**src/rtl/fq_pkg.sv**
```systemverilog
// Shared widths and descriptor types for the fair-queue flow buffer.
package fq_pkg;

    localparam int unsigned COUNT_W         = 32;
    localparam int unsigned DEF_NUM_IN_LOG2 = 3;
    localparam int unsigned DEF_DEPTH_LOG2  = 4;
    localparam int unsigned DEF_LEN_W       = 16;

    typedef logic [DEF_NUM_IN_LOG2-1:0] flow_id_t;
    typedef logic [DEF_LEN_W-1:0]       len_t;
    typedef logic [COUNT_W-1:0]         count_t;

    typedef struct packed {
        flow_id_t flow;
        len_t     len;
    } fq_desc_t;

endpackage

```
**src/rtl/fq_len_fifo.sv**
```systemverilog
// Single-flow length FIFO; also exposes the head as it will be after this edge
// so the parent can register its finish tag without an extra cycle.
module fq_len_fifo #(
    parameter int unsigned DEPTH_LOG2 = 4,
    parameter int unsigned LEN_W      = 16
) (
    input  logic                  i_clk,
    input  logic                  i_rst,
    input  logic                  i_push,
    input  logic                  i_pop,
    input  logic [LEN_W-1:0]      i_din,
    output logic [LEN_W-1:0]      o_head,
    output logic [LEN_W-1:0]      o_head_nxt,
    output logic [DEPTH_LOG2:0]   o_count,
    output logic                  o_empty,
    output logic                  o_full
);

    localparam int unsigned DEPTH = 2**DEPTH_LOG2;
    localparam int unsigned CNT_W = DEPTH_LOG2 + 1;

    logic [LEN_W-1:0]      r_mem [DEPTH];
    logic [DEPTH_LOG2-1:0] r_rd;
    logic [DEPTH_LOG2-1:0] r_wr;
    logic [CNT_W-1:0]      r_cnt;
    logic [DEPTH_LOG2-1:0] w_rd_inc;

    assign w_rd_inc = r_rd + DEPTH_LOG2'(1);
    assign o_empty  = (r_cnt == '0);
    assign o_full   = (r_cnt == CNT_W'(DEPTH));
    assign o_head   = r_mem[r_rd];
    assign o_count  = r_cnt;

    // An empty FIFO, or a sole entry being popped, hands the head to the incoming word.
    always_comb begin
        o_head_nxt = r_mem[r_rd];
        if (o_empty || (i_pop && r_cnt == CNT_W'(1))) begin
            o_head_nxt = i_din;
        end else if (i_pop) begin
            o_head_nxt = r_mem[w_rd_inc];
        end
    end

    always_ff @(posedge i_clk) begin
        if (i_push) begin
            r_mem[r_wr] <= i_din;
        end
    end

    always_ff @(posedge i_clk) begin
        if (i_rst) begin
            r_rd  <= '0;
            r_wr  <= '0;
            r_cnt <= '0;
        end else begin
            if (i_push) r_wr <= r_wr + DEPTH_LOG2'(1);
            if (i_pop)  r_rd <= w_rd_inc;
            r_cnt <= r_cnt + CNT_W'(i_push) - CNT_W'(i_pop);
        end
    end

endmodule

```
**src/rtl/fq_flow_buf.sv**
```systemverilog
// Per-flow length buffers with served-byte counters and global virtual time,
// presenting registered finish tags and non-empty flags to the min picker.
module fq_flow_buf
    import fq_pkg::*;
#(
    parameter  int unsigned NUM_IN_LOG2 = DEF_NUM_IN_LOG2,
    parameter  int unsigned DEPTH_LOG2  = DEF_DEPTH_LOG2,
    parameter  int unsigned LEN_W       = DEF_LEN_W,
    localparam int unsigned NF          = 2**NUM_IN_LOG2
) (
    input  logic                        i_clk,
    input  logic                        i_rst,
    input  logic                        i_in_valid,
    input  logic [NUM_IN_LOG2-1:0]      i_in_flow,
    input  logic [LEN_W-1:0]            i_in_len,
    output logic                        o_in_ready,
    output logic [NF-1:0][COUNT_W-1:0]  o_count,
    output logic [NF-1:0]               o_valid,
    input  logic [NUM_IN_LOG2-1:0]      i_pick,
    input  logic                        i_pick_valid,
    output logic                        o_deq_valid,
    output logic [NUM_IN_LOG2-1:0]      o_deq_flow,
    output logic [LEN_W-1:0]            o_deq_len,
    output logic                        o_bad_pick
);

    localparam int unsigned OCC_W = DEPTH_LOG2 + 1;

    logic [NF-1:0]               w_push;
    logic [NF-1:0]               w_pop;
    logic [NF-1:0]               w_empty;
    logic [NF-1:0]               w_full;
    logic [NF-1:0][LEN_W-1:0]    w_head;
    logic [NF-1:0][LEN_W-1:0]    w_head_nxt;
    logic [NF-1:0][OCC_W-1:0]    w_occ;
    logic [NF-1:0][OCC_W-1:0]    w_occ_nxt;
    logic [NF-1:0]               w_valid_nxt;
    logic [NF-1:0][COUNT_W-1:0]  w_served_nxt;
    logic [NF-1:0][COUNT_W-1:0]  w_count_nxt;
    count_t                      w_vtime_nxt;
    logic                        w_deq;
    logic [LEN_W-1:0]            w_pick_len;

    logic [NF-1:0][COUNT_W-1:0]  r_served;
    logic [NF-1:0][COUNT_W-1:0]  r_count;
    logic [NF-1:0]               r_valid;
    count_t                      r_vtime;
    logic                        r_deq_valid;
    logic [NUM_IN_LOG2-1:0]      r_deq_flow;
    logic [LEN_W-1:0]            r_deq_len;
    logic                        r_bad_pick;

    for (genvar g = 0; g < NF; g++) begin : g_fifo
        fq_len_fifo #(
            .DEPTH_LOG2 (DEPTH_LOG2),
            .LEN_W      (LEN_W)
        ) u_fifo (
            .i_clk      (i_clk),
            .i_rst      (i_rst),
            .i_push     (w_push[g]),
            .i_pop      (w_pop[g]),
            .i_din      (i_in_len),
            .o_head     (w_head[g]),
            .o_head_nxt (w_head_nxt[g]),
            .o_count    (w_occ[g]),
            .o_empty    (w_empty[g]),
            .o_full     (w_full[g])
        );
    end

    assign o_in_ready = !w_full[i_in_flow];
    assign w_deq      = i_pick_valid && r_valid[i_pick];
    assign w_pick_len = w_head[i_pick];

    always_comb begin
        w_push = '0;
        w_pop  = '0;
        w_push[i_in_flow] = i_in_valid && !w_full[i_in_flow];
        w_pop[i_pick]     = w_deq;
        w_vtime_nxt = w_deq ? r_served[i_pick] + COUNT_W'(w_pick_len) : r_vtime;
        // A popped flow's new served value equals the new vtime; an idle flow
        // waking up adopts it too. Popping a flow implies it was not empty.
        for (int unsigned i = 0; i < NF; i++) begin
            w_served_nxt[i] = (w_pop[i] || (w_push[i] && w_empty[i])) ? w_vtime_nxt : r_served[i];
            w_occ_nxt[i]    = w_occ[i] + OCC_W'(w_push[i]) - OCC_W'(w_pop[i]);
            w_valid_nxt[i]  = (w_occ_nxt[i] != '0);
            w_count_nxt[i]  = w_valid_nxt[i] ? w_served_nxt[i] + COUNT_W'(w_head_nxt[i]) : '0;
        end
    end

    always_ff @(posedge i_clk) begin
        if (i_rst) begin
            r_served    <= '0;
            r_count     <= '0;
            r_valid     <= '0;
            r_vtime     <= '0;
            r_deq_valid <= 1'b0;
            r_deq_flow  <= '0;
            r_deq_len   <= '0;
            r_bad_pick  <= 1'b0;
        end else begin
            r_served    <= w_served_nxt;
            r_count     <= w_count_nxt;
            r_valid     <= w_valid_nxt;
            r_vtime     <= w_vtime_nxt;
            r_deq_valid <= w_deq;
            r_bad_pick  <= i_pick_valid && !r_valid[i_pick];
            if (w_deq) begin
                r_deq_flow <= i_pick;
                r_deq_len  <= w_pick_len;
            end
        end
    end

    assign o_count     = r_count;
    assign o_valid     = r_valid;
    assign o_deq_valid = r_deq_valid;
    assign o_deq_flow  = r_deq_flow;
    assign o_deq_len   = r_deq_len;
    assign o_bad_pick  = r_bad_pick;

endmodule

```
**config.mk**
```make
export PLATFORM = asap7
export DESIGN_NAME = fq_flow_buf
export DESIGN_NICKNAME = d
export VERILOG_FILES = /design/src/rtl/fq_pkg.sv /design/src/rtl/fq_len_fifo.sv /design/src/rtl/fq_flow_buf.sv
export SDC_FILE = /design/constraint.sdc
export NUM_CORES = 2
export LEC_CHECK = 0
export BUFFER_PORTS_ARGS = -buffer_cell BUFx2_ASAP7_75t_R
export CAP_MARGIN = 20
export CORE_MARGIN = 1.5
export CORE_UTILIZATION = 55
export CORNER = TC
export DETAILED_ROUTE_END_ITERATION = 8
export PLACE_DENSITY = 0.7
export REMOVE_ABC_BUFFERS = 1
export SLEW_MARGIN = 20
export SYNTH_ARGS = -nofsm -noshare
export SYNTH_HDL_FRONTEND = slang
export SYNTH_SLANG_ARGS = --single-unit
```
**constraint.sdc**
```tcl
# times in ps, capacitances in fF
create_clock -name i_clk -period 1740 [get_ports i_clk]
set_clock_uncertainty 15 [all_clocks]
set_input_delay 174 -clock i_clk [delete_from_list [all_inputs] [get_ports i_clk]]
set_output_delay 174 -clock i_clk [all_outputs]
set_load 1 [all_outputs]
```
**asap7_excerpts/config.mk**
```make
# From asap7/config.mk (excerpt)
# A value set with ?= is a default, which the design's own settings replace.
export DONT_USE_CELLS          = *x1p*_ASAP7* *xp*_ASAP7*
export DONT_USE_CELLS          += SDF* ICG*
export MIN_ROUTING_LAYER       ?= M2
export MIN_CLK_ROUTING_LAYER   ?= M4
export MAX_ROUTING_LAYER       ?= M7
```
**asap7_excerpts/tech.lef**
```lef
# From asap7/lef/asap7_tech_1x_201209.lef (excerpt)
LAYER M1
  TYPE ROUTING ;
  DIRECTION VERTICAL ;
  PITCH 0.036 ;
  WIDTH 0.018 ;
END M1
LAYER M2
  TYPE ROUTING ;
  DIRECTION HORIZONTAL ;
  WIDTH 0.018 ;
  PITCH 0.045 0.036 ;
END M2
LAYER M3
  TYPE ROUTING ;
  DIRECTION VERTICAL ;
  PITCH 0.036 ;
  WIDTH 0.018 ;
END M3
LAYER M4
  TYPE ROUTING ;
  DIRECTION HORIZONTAL ;
  PITCH 0.048 ;
  WIDTH 0.024 ;
END M4
LAYER M5
  TYPE ROUTING ;
  DIRECTION VERTICAL ;
  PITCH 0.048 ;
  WIDTH 0.024 ;
END M5
LAYER M6
  TYPE ROUTING ;
  DIRECTION HORIZONTAL ;
  PITCH 0.064 ;
  WIDTH 0.032 ;
END M6
LAYER M7
  TYPE ROUTING ;
  DIRECTION VERTICAL ;
  PITCH 0.064 ;
  WIDTH 0.032 ;
  TYPE ROUTING ;
  DIRECTION VERTICAL ;
END M7
# From asap7/lef/asap7sc7p5t_28_R_1x_220121a.lef (excerpt)
SITE asap7sc7p5t
  CLASS CORE ;
  SIZE 0.054 BY 0.270 ;
END asap7sc7p5t
```
**asap7_excerpts/setRC.tcl**
```tcl
# From asap7/setRC.tcl (excerpt)
# kohm/um and fF/um, for estimates until the routed wires are extracted.
set_layer_rc -layer M2 -resistance 4.62311E-02 -capacitance 1.84542E-01
set_layer_rc -layer M3 -resistance 3.63251E-02 -capacitance 1.53955E-01
set_layer_rc -layer M4 -resistance 2.03083E-02 -capacitance 1.89434E-01
set_layer_rc -layer M5 -resistance 1.93005E-02 -capacitance 1.71593E-01
set_layer_rc -layer M6 -resistance 1.18619E-02 -capacitance 1.76146E-01
set_layer_rc -layer M7 -resistance 1.25311E-02 -capacitance 1.47030E-01
set_wire_rc -signal -resistance 3.23151E-02 -capacitance 1.73323E-01
set_wire_rc -clock -resistance 5.13971E-02 -capacitance 1.44549E-01
```
**asap7_excerpts/cells.lib**
```liberty
/* Excerpt of the cell library that the flow read, with its values unchanged. Cells: for some kinds
   of gate, the type with the most total area after synthesis. It also covers part of the worst
   setup path after synthesis. Delay tables are given for some arcs of that path. Units and nominal
   conditions, the same in each file, are given once. Other cells, attributes and tables are
   omitted. */
/* asap7/lib/NLDM/asap7sc7p5t_AO_RVT_TT_nldm_211120.lib.gz */
library (asap7sc7p5t_AO_RVT_TT_nldm_211120) {
  delay_model : table_lookup;
  capacitive_load_unit (1,ff);
  leakage_power_unit : "1pW";
  time_unit : "1ps";
  voltage_unit : "1V";
  input_threshold_pct_fall : 50;
  input_threshold_pct_rise : 50;
  nom_temperature : 25;
  nom_voltage : 0.7;
  output_threshold_pct_fall : 50;
  output_threshold_pct_rise : 50;
  slew_lower_threshold_pct_fall : 10;
  slew_lower_threshold_pct_rise : 10;
  slew_upper_threshold_pct_fall : 90;
  slew_upper_threshold_pct_rise : 90;
  operating_conditions (PVT_0P7V_25C) {
    process : 1;
    temperature : 25;
    voltage : 0.7;
  }
  cell (AO21x1_ASAP7_75t_R) {
    area : 0.08748;
    leakage_power () {
      value : 121.333;
    }
    pin (Y) {
      direction : output;
      function : "(A1 * A2) + (B)";
      max_capacitance : 46.08;
    }
    pin (A1) {
      direction : input;
      capacitance : 0.556025;
    }
    pin (A2) {
      direction : input;
      capacitance : 0.57002;
    }
    pin (B) {
      direction : input;
      capacitance : 0.570737;
    }
  }
}
/* asap7/lib/NLDM/asap7sc7p5t_INVBUF_RVT_TT_nldm_220122.lib.gz */
library (asap7sc7p5t_INVBUF_RVT_TT_nldm_211120) {
  lu_table_template (delay_template_7x7_x1) {
    variable_1 : input_net_transition;
    variable_2 : total_output_net_capacitance;
  }
  cell (BUFx2_ASAP7_75t_R) {
    area : 0.0729;
    pin (Y) {
      direction : output;
      function : "A";
      max_capacitance : 92.16;
      timing () {
        related_pin : "A";
        timing_sense : positive_unate;
        timing_type : combinational;
        cell_rise (delay_template_7x7_x1) {
          index_1 ("5, 10, 20, 40, 80, 160, 320");
          index_2 ("1.44, 2.88, 5.76, 11.52, 23.04, 46.08, 92.16");
          values ( \
            "17.1391, 20.4947, 26.5415, 38.1179, 60.9729, 106.576, 197.685", \
            "18.9382, 22.2233, 28.3809, 39.8884, 62.7182, 108.327, 199.436", \
            "22.2077, 25.515, 31.5351, 43.0399, 65.9169, 111.526, 202.637", \
            "27.6291, 31.04, 37.1229, 48.6769, 71.4952, 117.088, 208.215", \
            "34.9755, 38.488, 44.615, 56.2311, 79.1033, 124.755, 215.846", \
            "44.65, 48.4698, 54.6971, 66.3408, 89.2373, 135.164, 226.117", \
            "56.8816, 61.3067, 67.9985, 79.7046, 102.412, 148.057, 239.265" \
          );
        }
      }
    }
    pin (A) {
      direction : input;
      capacitance : 0.534279;
    }
  }
}
/* asap7/lib/NLDM/asap7sc7p5t_OA_RVT_TT_nldm_211120.lib.gz */
library (asap7sc7p5t_OA_RVT_TT_nldm_211120) {
  lu_table_template (delay_template_7x7_x1) {
    variable_1 : input_net_transition;
    variable_2 : total_output_net_capacitance;
  }
  cell (OA211x2_ASAP7_75t_R) {
    area : 0.11664;
    leakage_power () {
      value : 158.446;
    }
    pin (Y) {
      direction : output;
      function : "(A1 * B * C) + (A2 * B * C)";
      max_capacitance : 92.16;
    }
    pin (A1) {
      direction : input;
      capacitance : 0.488092;
    }
    pin (A2) {
      direction : input;
      capacitance : 0.516908;
    }
    pin (B) {
      direction : input;
      capacitance : 0.393812;
    }
    pin (C) {
      direction : input;
      capacitance : 0.404454;
    }
  }
  cell (OA21x2_ASAP7_75t_R) {
    area : 0.10206;
    pin (Y) {
      direction : output;
      function : "(A1 * B) + (A2 * B)";
      max_capacitance : 92.16;
      timing () {
        related_pin : "A2";
        timing_sense : positive_unate;
        timing_type : combinational;
        cell_fall (delay_template_7x7_x1) {
          index_1 ("5, 10, 20, 40, 80, 160, 320");
          index_2 ("1.44, 2.88, 5.76, 11.52, 23.04, 46.08, 92.16");
          values ( \
            "23.7496, 27.2029, 32.9431, 43.0255, 62.0723, 99.6304, 174.522", \
            "25.1128, 28.5773, 34.3032, 44.415, 63.4473, 101.005, 175.893", \
            "28.2634, 31.7266, 37.4671, 47.5623, 66.6215, 104.268, 179.098", \
            "34.282, 37.7652, 43.53, 53.5663, 72.6427, 110.264, 185.039", \
            "42.9291, 46.6267, 52.5942, 62.9456, 82.053, 119.585, 194.456", \
            "55.0393, 59.0121, 65.3016, 75.7632, 95.0174, 132.842, 207.39", \
            "71.4792, 75.9554, 82.7653, 93.5677, 112.82, 150.28, 225.441" \
          );
        }
      }
    }
    pin (A1) {
      direction : input;
      capacitance : 0.554684;
    }
    pin (A2) {
      direction : input;
      capacitance : 0.584891;
    }
    pin (B) {
      direction : input;
      capacitance : 0.572654;
    }
  }
}
/* asap7/lib/NLDM/asap7sc7p5t_SEQ_RVT_TT_nldm_220123.lib */
library (asap7sc7p5t_SEQ_RVT_TT_nldm_220123) {
  cell (DFFHQNx1_ASAP7_75t_R) {
    area : 0.2916;
    leakage_power () {
      value : 229.737;
    }
    pin (QN) {
      direction : output;
      function : "IQN";
      max_capacitance : 46.08;
    }
    pin (CLK) {
      direction : input;
      capacitance : 0.474736;
    }
    pin (D) {
      direction : input;
      capacitance : 0.558822;
    }
    ff (IQN,IQNN) {
      clocked_on : "CLK";
      next_state : "!D";
    }
  }
}
/* asap7/lib/NLDM/asap7sc7p5t_SIMPLE_RVT_TT_nldm_211120.lib.gz */
library (asap7sc7p5t_SIMPLE_RVT_TT_nldm_211120) {
  cell (NAND2x1_ASAP7_75t_R) {
    area : 0.08748;
    leakage_power () {
      value : 91.2355;
    }
    pin (Y) {
      direction : output;
      function : "(!A) + (!B)";
      max_capacitance : 46.08;
    }
    pin (A) {
      direction : input;
      capacitance : 0.990183;
    }
    pin (B) {
      direction : input;
      capacitance : 0.990331;
    }
  }
}
```
Use of the excerpt's cells after synthesis
{"lib_cell": "DFFHQNx1", "n": 2757, "total_area_um2": 803.941}
{"lib_cell": "AO21x1", "n": 2833, "total_area_um2": 247.831}
{"lib_cell": "NAND2x1", "n": 1957, "total_area_um2": 171.198}
{"lib_cell": "OA211x2", "n": 1326, "total_area_um2": 154.665}
{"lib_cell": "BUFx2", "n": 1605, "total_area_um2": 117.004}
{"lib_cell": "OA21x2", "n": 930, "total_area_um2": 94.916}
{"lib_cell": "types not in the excerpt (52)", "n": 8989, "total_area_um2": 836.309}
{"lib_cell": "all cells", "n": 20397, "total_area_um2": 2425.864}

Slew, load and delay along the worst setup path after synthesis
Ideal clock, no wire load.
{"block": "synth_path_start", "path_kind": "in2reg", "input_arrival_ps": 174.0}
{"lib_cell": "BUFx3", "arc": "A->Y", "edge_in_out": "rise->rise", "in_slew_ps": 0.0, "load_cap_fF": 5.52, "cell_delay_ps": 19.9}
{"lib_cell": "INVx2", "arc": "A->Y", "edge_in_out": "rise->fall", "in_slew_ps": 20.3, "load_cap_fF": 3.82, "cell_delay_ps": 14.7}
{"lib_cell": "BUFx2", "arc": "A->Y", "edge_in_out": "fall->fall", "in_slew_ps": 16.9, "load_cap_fF": 5.71, "cell_delay_ps": 30.8}
{"lib_cell": "AND4x1", "arc": "C->Y", "edge_in_out": "fall->fall", "in_slew_ps": 23.5, "load_cap_fF": 0.55, "cell_delay_ps": 21.1}
{"lib_cell": "OR4x1", "arc": "C->Y", "edge_in_out": "fall->fall", "in_slew_ps": 7.6, "load_cap_fF": 4.20, "cell_delay_ps": 52.3}
{"lib_cell": "OA21x2", "arc": "A2->Y", "edge_in_out": "fall->fall", "in_slew_ps": 37.2, "load_cap_fF": 0.53, "cell_delay_ps": 31.2}
{"lib_cell": "BUFx2", "arc": "A->Y", "edge_in_out": "fall->fall", "in_slew_ps": 9.0, "load_cap_fF": 6.53, "cell_delay_ps": 29.4}
{"lib_cell": "BUFx2", "arc": "A->Y", "edge_in_out": "fall->fall", "in_slew_ps": 26.1, "load_cap_fF": 6.51, "cell_delay_ps": 35.3}
{"lib_cell": "NAND2x1", "arc": "B->Y", "edge_in_out": "fall->rise", "in_slew_ps": 26.3, "load_cap_fF": 2.37, "cell_delay_ps": 22.7}
{"lib_cell": "BUFx2", "arc": "A->Y", "edge_in_out": "rise->rise", "in_slew_ps": 29.2, "load_cap_fF": 5.74, "cell_delay_ps": 34.1}
{"lib_cell": "OA21x2", "arc": "B->Y", "edge_in_out": "rise->rise", "in_slew_ps": 29.1, "load_cap_fF": 4.64, "cell_delay_ps": 34.7}
{"lib_cell": "BUFx2", "arc": "A->Y", "edge_in_out": "rise->rise", "in_slew_ps": 26.0, "load_cap_fF": 7.00, "cell_delay_ps": 35.7}
{"lib_cell": "[6 not listed]"}
{"lib_cell": "FAx1", "arc": "B->CON", "edge_in_out": "fall->rise", "in_slew_ps": 11.8, "load_cap_fF": 2.62, "cell_delay_ps": 37.8}
{"lib_cell": "FAx1", "arc": "B->CON", "edge_in_out": "rise->fall", "in_slew_ps": 65.1, "load_cap_fF": 2.93, "cell_delay_ps": 47.5}
{"lib_cell": "NAND2x1", "arc": "A->Y", "edge_in_out": "fall->rise", "in_slew_ps": 57.5, "load_cap_fF": 0.48, "cell_delay_ps": 23.2}
{"lib_cell": "AO221x1", "arc": "B2->Y", "edge_in_out": "rise->rise", "in_slew_ps": 22.6, "load_cap_fF": 3.40, "cell_delay_ps": 39.1}
{"lib_cell": "AOI221x1", "arc": "B1->Y", "edge_in_out": "rise->fall", "in_slew_ps": 35.9, "load_cap_fF": 0.82, "cell_delay_ps": 22.7}
{"lib_cell": "AO211x2", "arc": "B->Y", "edge_in_out": "fall->fall", "in_slew_ps": 26.3, "load_cap_fF": 2.07, "cell_delay_ps": 30.3}
{"lib_cell": "AO21x1", "arc": "A1->Y", "edge_in_out": "fall->fall", "in_slew_ps": 13.0, "load_cap_fF": 1.43, "cell_delay_ps": 25.1}
{"lib_cell": "AO32x1", "arc": "A3->Y", "edge_in_out": "fall->fall", "in_slew_ps": 14.4, "load_cap_fF": 2.53, "cell_delay_ps": 40.2}
{"lib_cell": "AO31x2", "arc": "A3->Y", "edge_in_out": "fall->fall", "in_slew_ps": 23.5, "load_cap_fF": 5.91, "cell_delay_ps": 33.7}
{"lib_cell": "AND4x1", "arc": "C->Y", "edge_in_out": "fall->fall", "in_slew_ps": 23.8, "load_cap_fF": 0.84, "cell_delay_ps": 22.3}
{"lib_cell": "XNOR2x2", "arc": "B->Y", "edge_in_out": "fall->rise", "in_slew_ps": 9.7, "load_cap_fF": 0.53, "cell_delay_ps": 27.6}
{"lib_cell": "AND2x2", "arc": "B->Y", "edge_in_out": "rise->rise", "in_slew_ps": 9.1, "load_cap_fF": 0.56, "cell_delay_ps": 18.5}
{"block": "synth_path_end", "t_arrival_ps": 1051.2, "t_required_ps": 1707.7, "setup_slack_ps": 656.5}

==> results.json <==
{
  "status": "completed",
  "fin_crit_sh_pct": 73.8,
  "place.gp.congestion": 0.688,
  "tns_ps": 0,
  "vdd_drop_max_uv": 1050,
  "viasPerCell": 9.21,
  "row_count": 245,
  "slew_headroom_pct": 5.49,
  "drive_gt1_share_pct": 29.9,
  "first_iter_violations": 4798,
  "placed_cells": 20000,
  "vias": 187000,
  "synthXorXnorAreaFrac_pct": 2.58,
  "powerDensity_nw_per_um2": 1930,
  "clockRootBuffer": "BUFx16f",
  "synth_comb_area_leader": "simple AND/OR/NAND/NOR gates",
  "multiInputGateArea_um2": 1420,
  "crit_family": "compound AO/OA/AOI/OAI gates",
  "grt_pass1_wl_mm": 103,
  "grt_max_degree": 150,
  "path_max_fanout": 67,
  "slew_violations": 0,
  "nets": 19500,
  "yosys.area.top_type": "DFFHQNx1",
  "ctsLongestPathBuffers": 4,
  "yosysWarnings": 1,
  "cap_violations": 0,
  "end_kind": "flop",
  "crit_path_start_kind": "flop",
  "clkTransAtPathRegs_ps": 24,
  "max_freq_mhz": 778,
  "numCtsBuffers": 161,
  "m4_length_mm": 12.9,
  "hold_start": "o_deq_len[1]",
  "instances_no_fill": 20300,
  "cp_cell_sequence": "INVx3 -> BUFx3 -> AO21x1 -> AOI221x1 -> AO22x1 -> AOI211x1 -> AND2x2 -> FAx1 -> INVx1 -> AND2x2 -> AO31x2 -> OAI21x1 -> AND4x2 -> OAI21x1 -> AO21x1 -> AO21x1 -> OAI21x1 -> AND5x1 -> AO221x1 -> AND3x1 -> AND5x1 -> XNOR2x2 -> AND2x4",
  "synth_area_um2": 2430,
  "crit_slowest_cell": "DFFHQNx3",
  "die_x_um": 69.4,
  "synth-seq-cells": 2757,
  "leakagePower_nw": 2560,
  "cts_tree": "done",
  "synth_compound_area_share_pct": 27.4,
  "fin_crit_ps": 1285,
  "dieArea_um2": 4820,
  "max_stage_delay_ps": 131,
  "fp.dieH_um": 69.4,
  "synth_top_area_share_pct": 33.1,
  "seqCellArea_um2": 805,
  "fin_util_pct": 56.1,
  "m3_length_mm": 33.8,
  "synthTopCellsByCount": "AO21x1, DFFHQNx1, NAND2x1",
  "drc_errors": 0,
  "crit_required_ps": 1849,
  "grt_pass1_vias": 153000,
  "portBuffers": 311,
  "wire_per_inst_um": 3.70,
  "ios": 312,
  "yosysSeqAreaShare_pct": 33.1,
  "synth_fa_ha_area_share_pct": 0.687,
  "cts.sinks": 2757,
  "synthDistinctLibCells": 58,
  "finalSetupViolCount": 0,
  "grt-ovfl-total": 0,
  "async_flop_share_pct": 0,
  "hold_violations": 0,
  "critPathBufInv": 3,
  "yosysMostFrequentCell": "AO21x1",
  "post-dp-hpwl_mm": 51.9,
  "cts_resized": 0,
  "core_region_area_um2": 4390,
  "max_slew.worst_pin.slew_ps": 302,
  "synth-simple-area-share_pct": 28.0,
  "start_util_pct": 55.3,
  "area_growth_pct": 1.54,
  "synth.avg_cell_area_um2": 0.119,
  "first_pass_iters": 5,
  "synth_ff_type": "DFFHQNx1",
  "clk_latency_ps": 139,
  "fillCellCount": 23400,
  "hold_buffers": 0,
  "crit_type": "reg2reg",
  "rsz0062_at_grt": "no",
  "dp_slack_ps": 474,
  "ys_top_cells_by_area": "DFFHQNx1, AO21x1, NAND2x1",
  "critical_path_arrival_ps": 1394,
  "drt_wl_total_mm": 75.3,
  "setup_slack_ps": 455,
  "cts_setup_buffers": 0,
  "postSynthCellCount": 20400,
  "place_area_um2": 2370,
  "hold_class": "reg2reg",
  "worst_hold_slack_ps": 46.5,
  "p_total_mw": 4.75,
  "wl_m2_mm": 25.2,
  "htree_levels": 4,
  "grt_usage_pct": 17.8,
  "num_antenna_cells": 0,
  "drtAntennaViolNets": 0,
  "stdcell_area_um2": 2460
}
==> worst paths after layout <==
kind,slack (ps),to,depth (start not counted)
worst max-delay path,455,o_count[123],23
worst min-delay path,46,o_deq_len[1],1
worst min register to register,46,o_deq_len[1],1
worst max register to register,455,o_count[123],23
==> state kept, by name (all words and copies together), names as in the netlist, named ones only <==
signal	flops
r_served	256
o_deq_flow	3
g_fifo.u_fifo.o_count	40
o_valid	8
g_fifo.u_fifo.r_rd	32
g_fifo.u_fifo.r_mem	2048
o_deq_valid	1
o_bad_pick	1
g_fifo.u_fifo.r_wr	32
o_deq_len	16
o_count	256
r_vtime	32
==> power by group <==
group	switching [mW]	internal, mW	leakage [nW]
registers	0.0732	2.00	596
clock network	0.714	1.07	137
logic	0.470	0.421	1830
total	1.26	3.49	2560
==> routing by layer <==
metal	vias up	GRT usage (%)	part of all wire [%]
M1	67300	-	-
M2	103000	40.7	34
M3	15700	33.9	45
M4	1440	8.07	17
M5	115	4.39	4.0
M6	26	0.308	0.28
M7	-	0.266	0.18
==> final cells by class <==
cell class,instances,share of cell area [%]
Timing Repair Buffer,639,2.34
Clock inverter,34,0.169
Sequential cell,2757,32.7
Multi-Input combinational cell,14300,57.8
Tap cell,737,0.872
Inverter,1564,2.80
Clock buffer,246,3.39
==> kinds of logic after synthesis <==
family	Yosys count
and+or+nand+nor	7599
adders and majority gates	117
buffers and inverters	3295
DFF	2757
xor gates and xnor gates	389
AOI/OAI and AO/OA	6240
==> placed cells by master (no fill, tap or decap), types with 46 or more instances in the layout <==
cell / count
AO221x1: 54
OA21x2: 930
XNOR2x2: 234
MAJx2: 99
OAI22x1: 72
AOI21x1: 205
NAND2x1: 1957
BUFx3: 276
BUFx24: 165
OR3x1: 900
AND4x1: 212
NOR2x1: 1731
INVx1: 1544
AO211x2: 50
AND3x1: 557
AND2x2: 1658
OAI21x1: 136
OA211x2: 1326
AOI211x1: 51
AOI22x1: 120
NAND3x1: 51
XOR2x2: 147
OR2x2: 251
AND5x1: 46
DFFHQNx1: 2733
NOR3x1: 47
AO22x1: 233
OR4x1: 145
AO21x1: 2831
BUFx2: 322
Note: power is estimated with default switching activity, not from simulation.
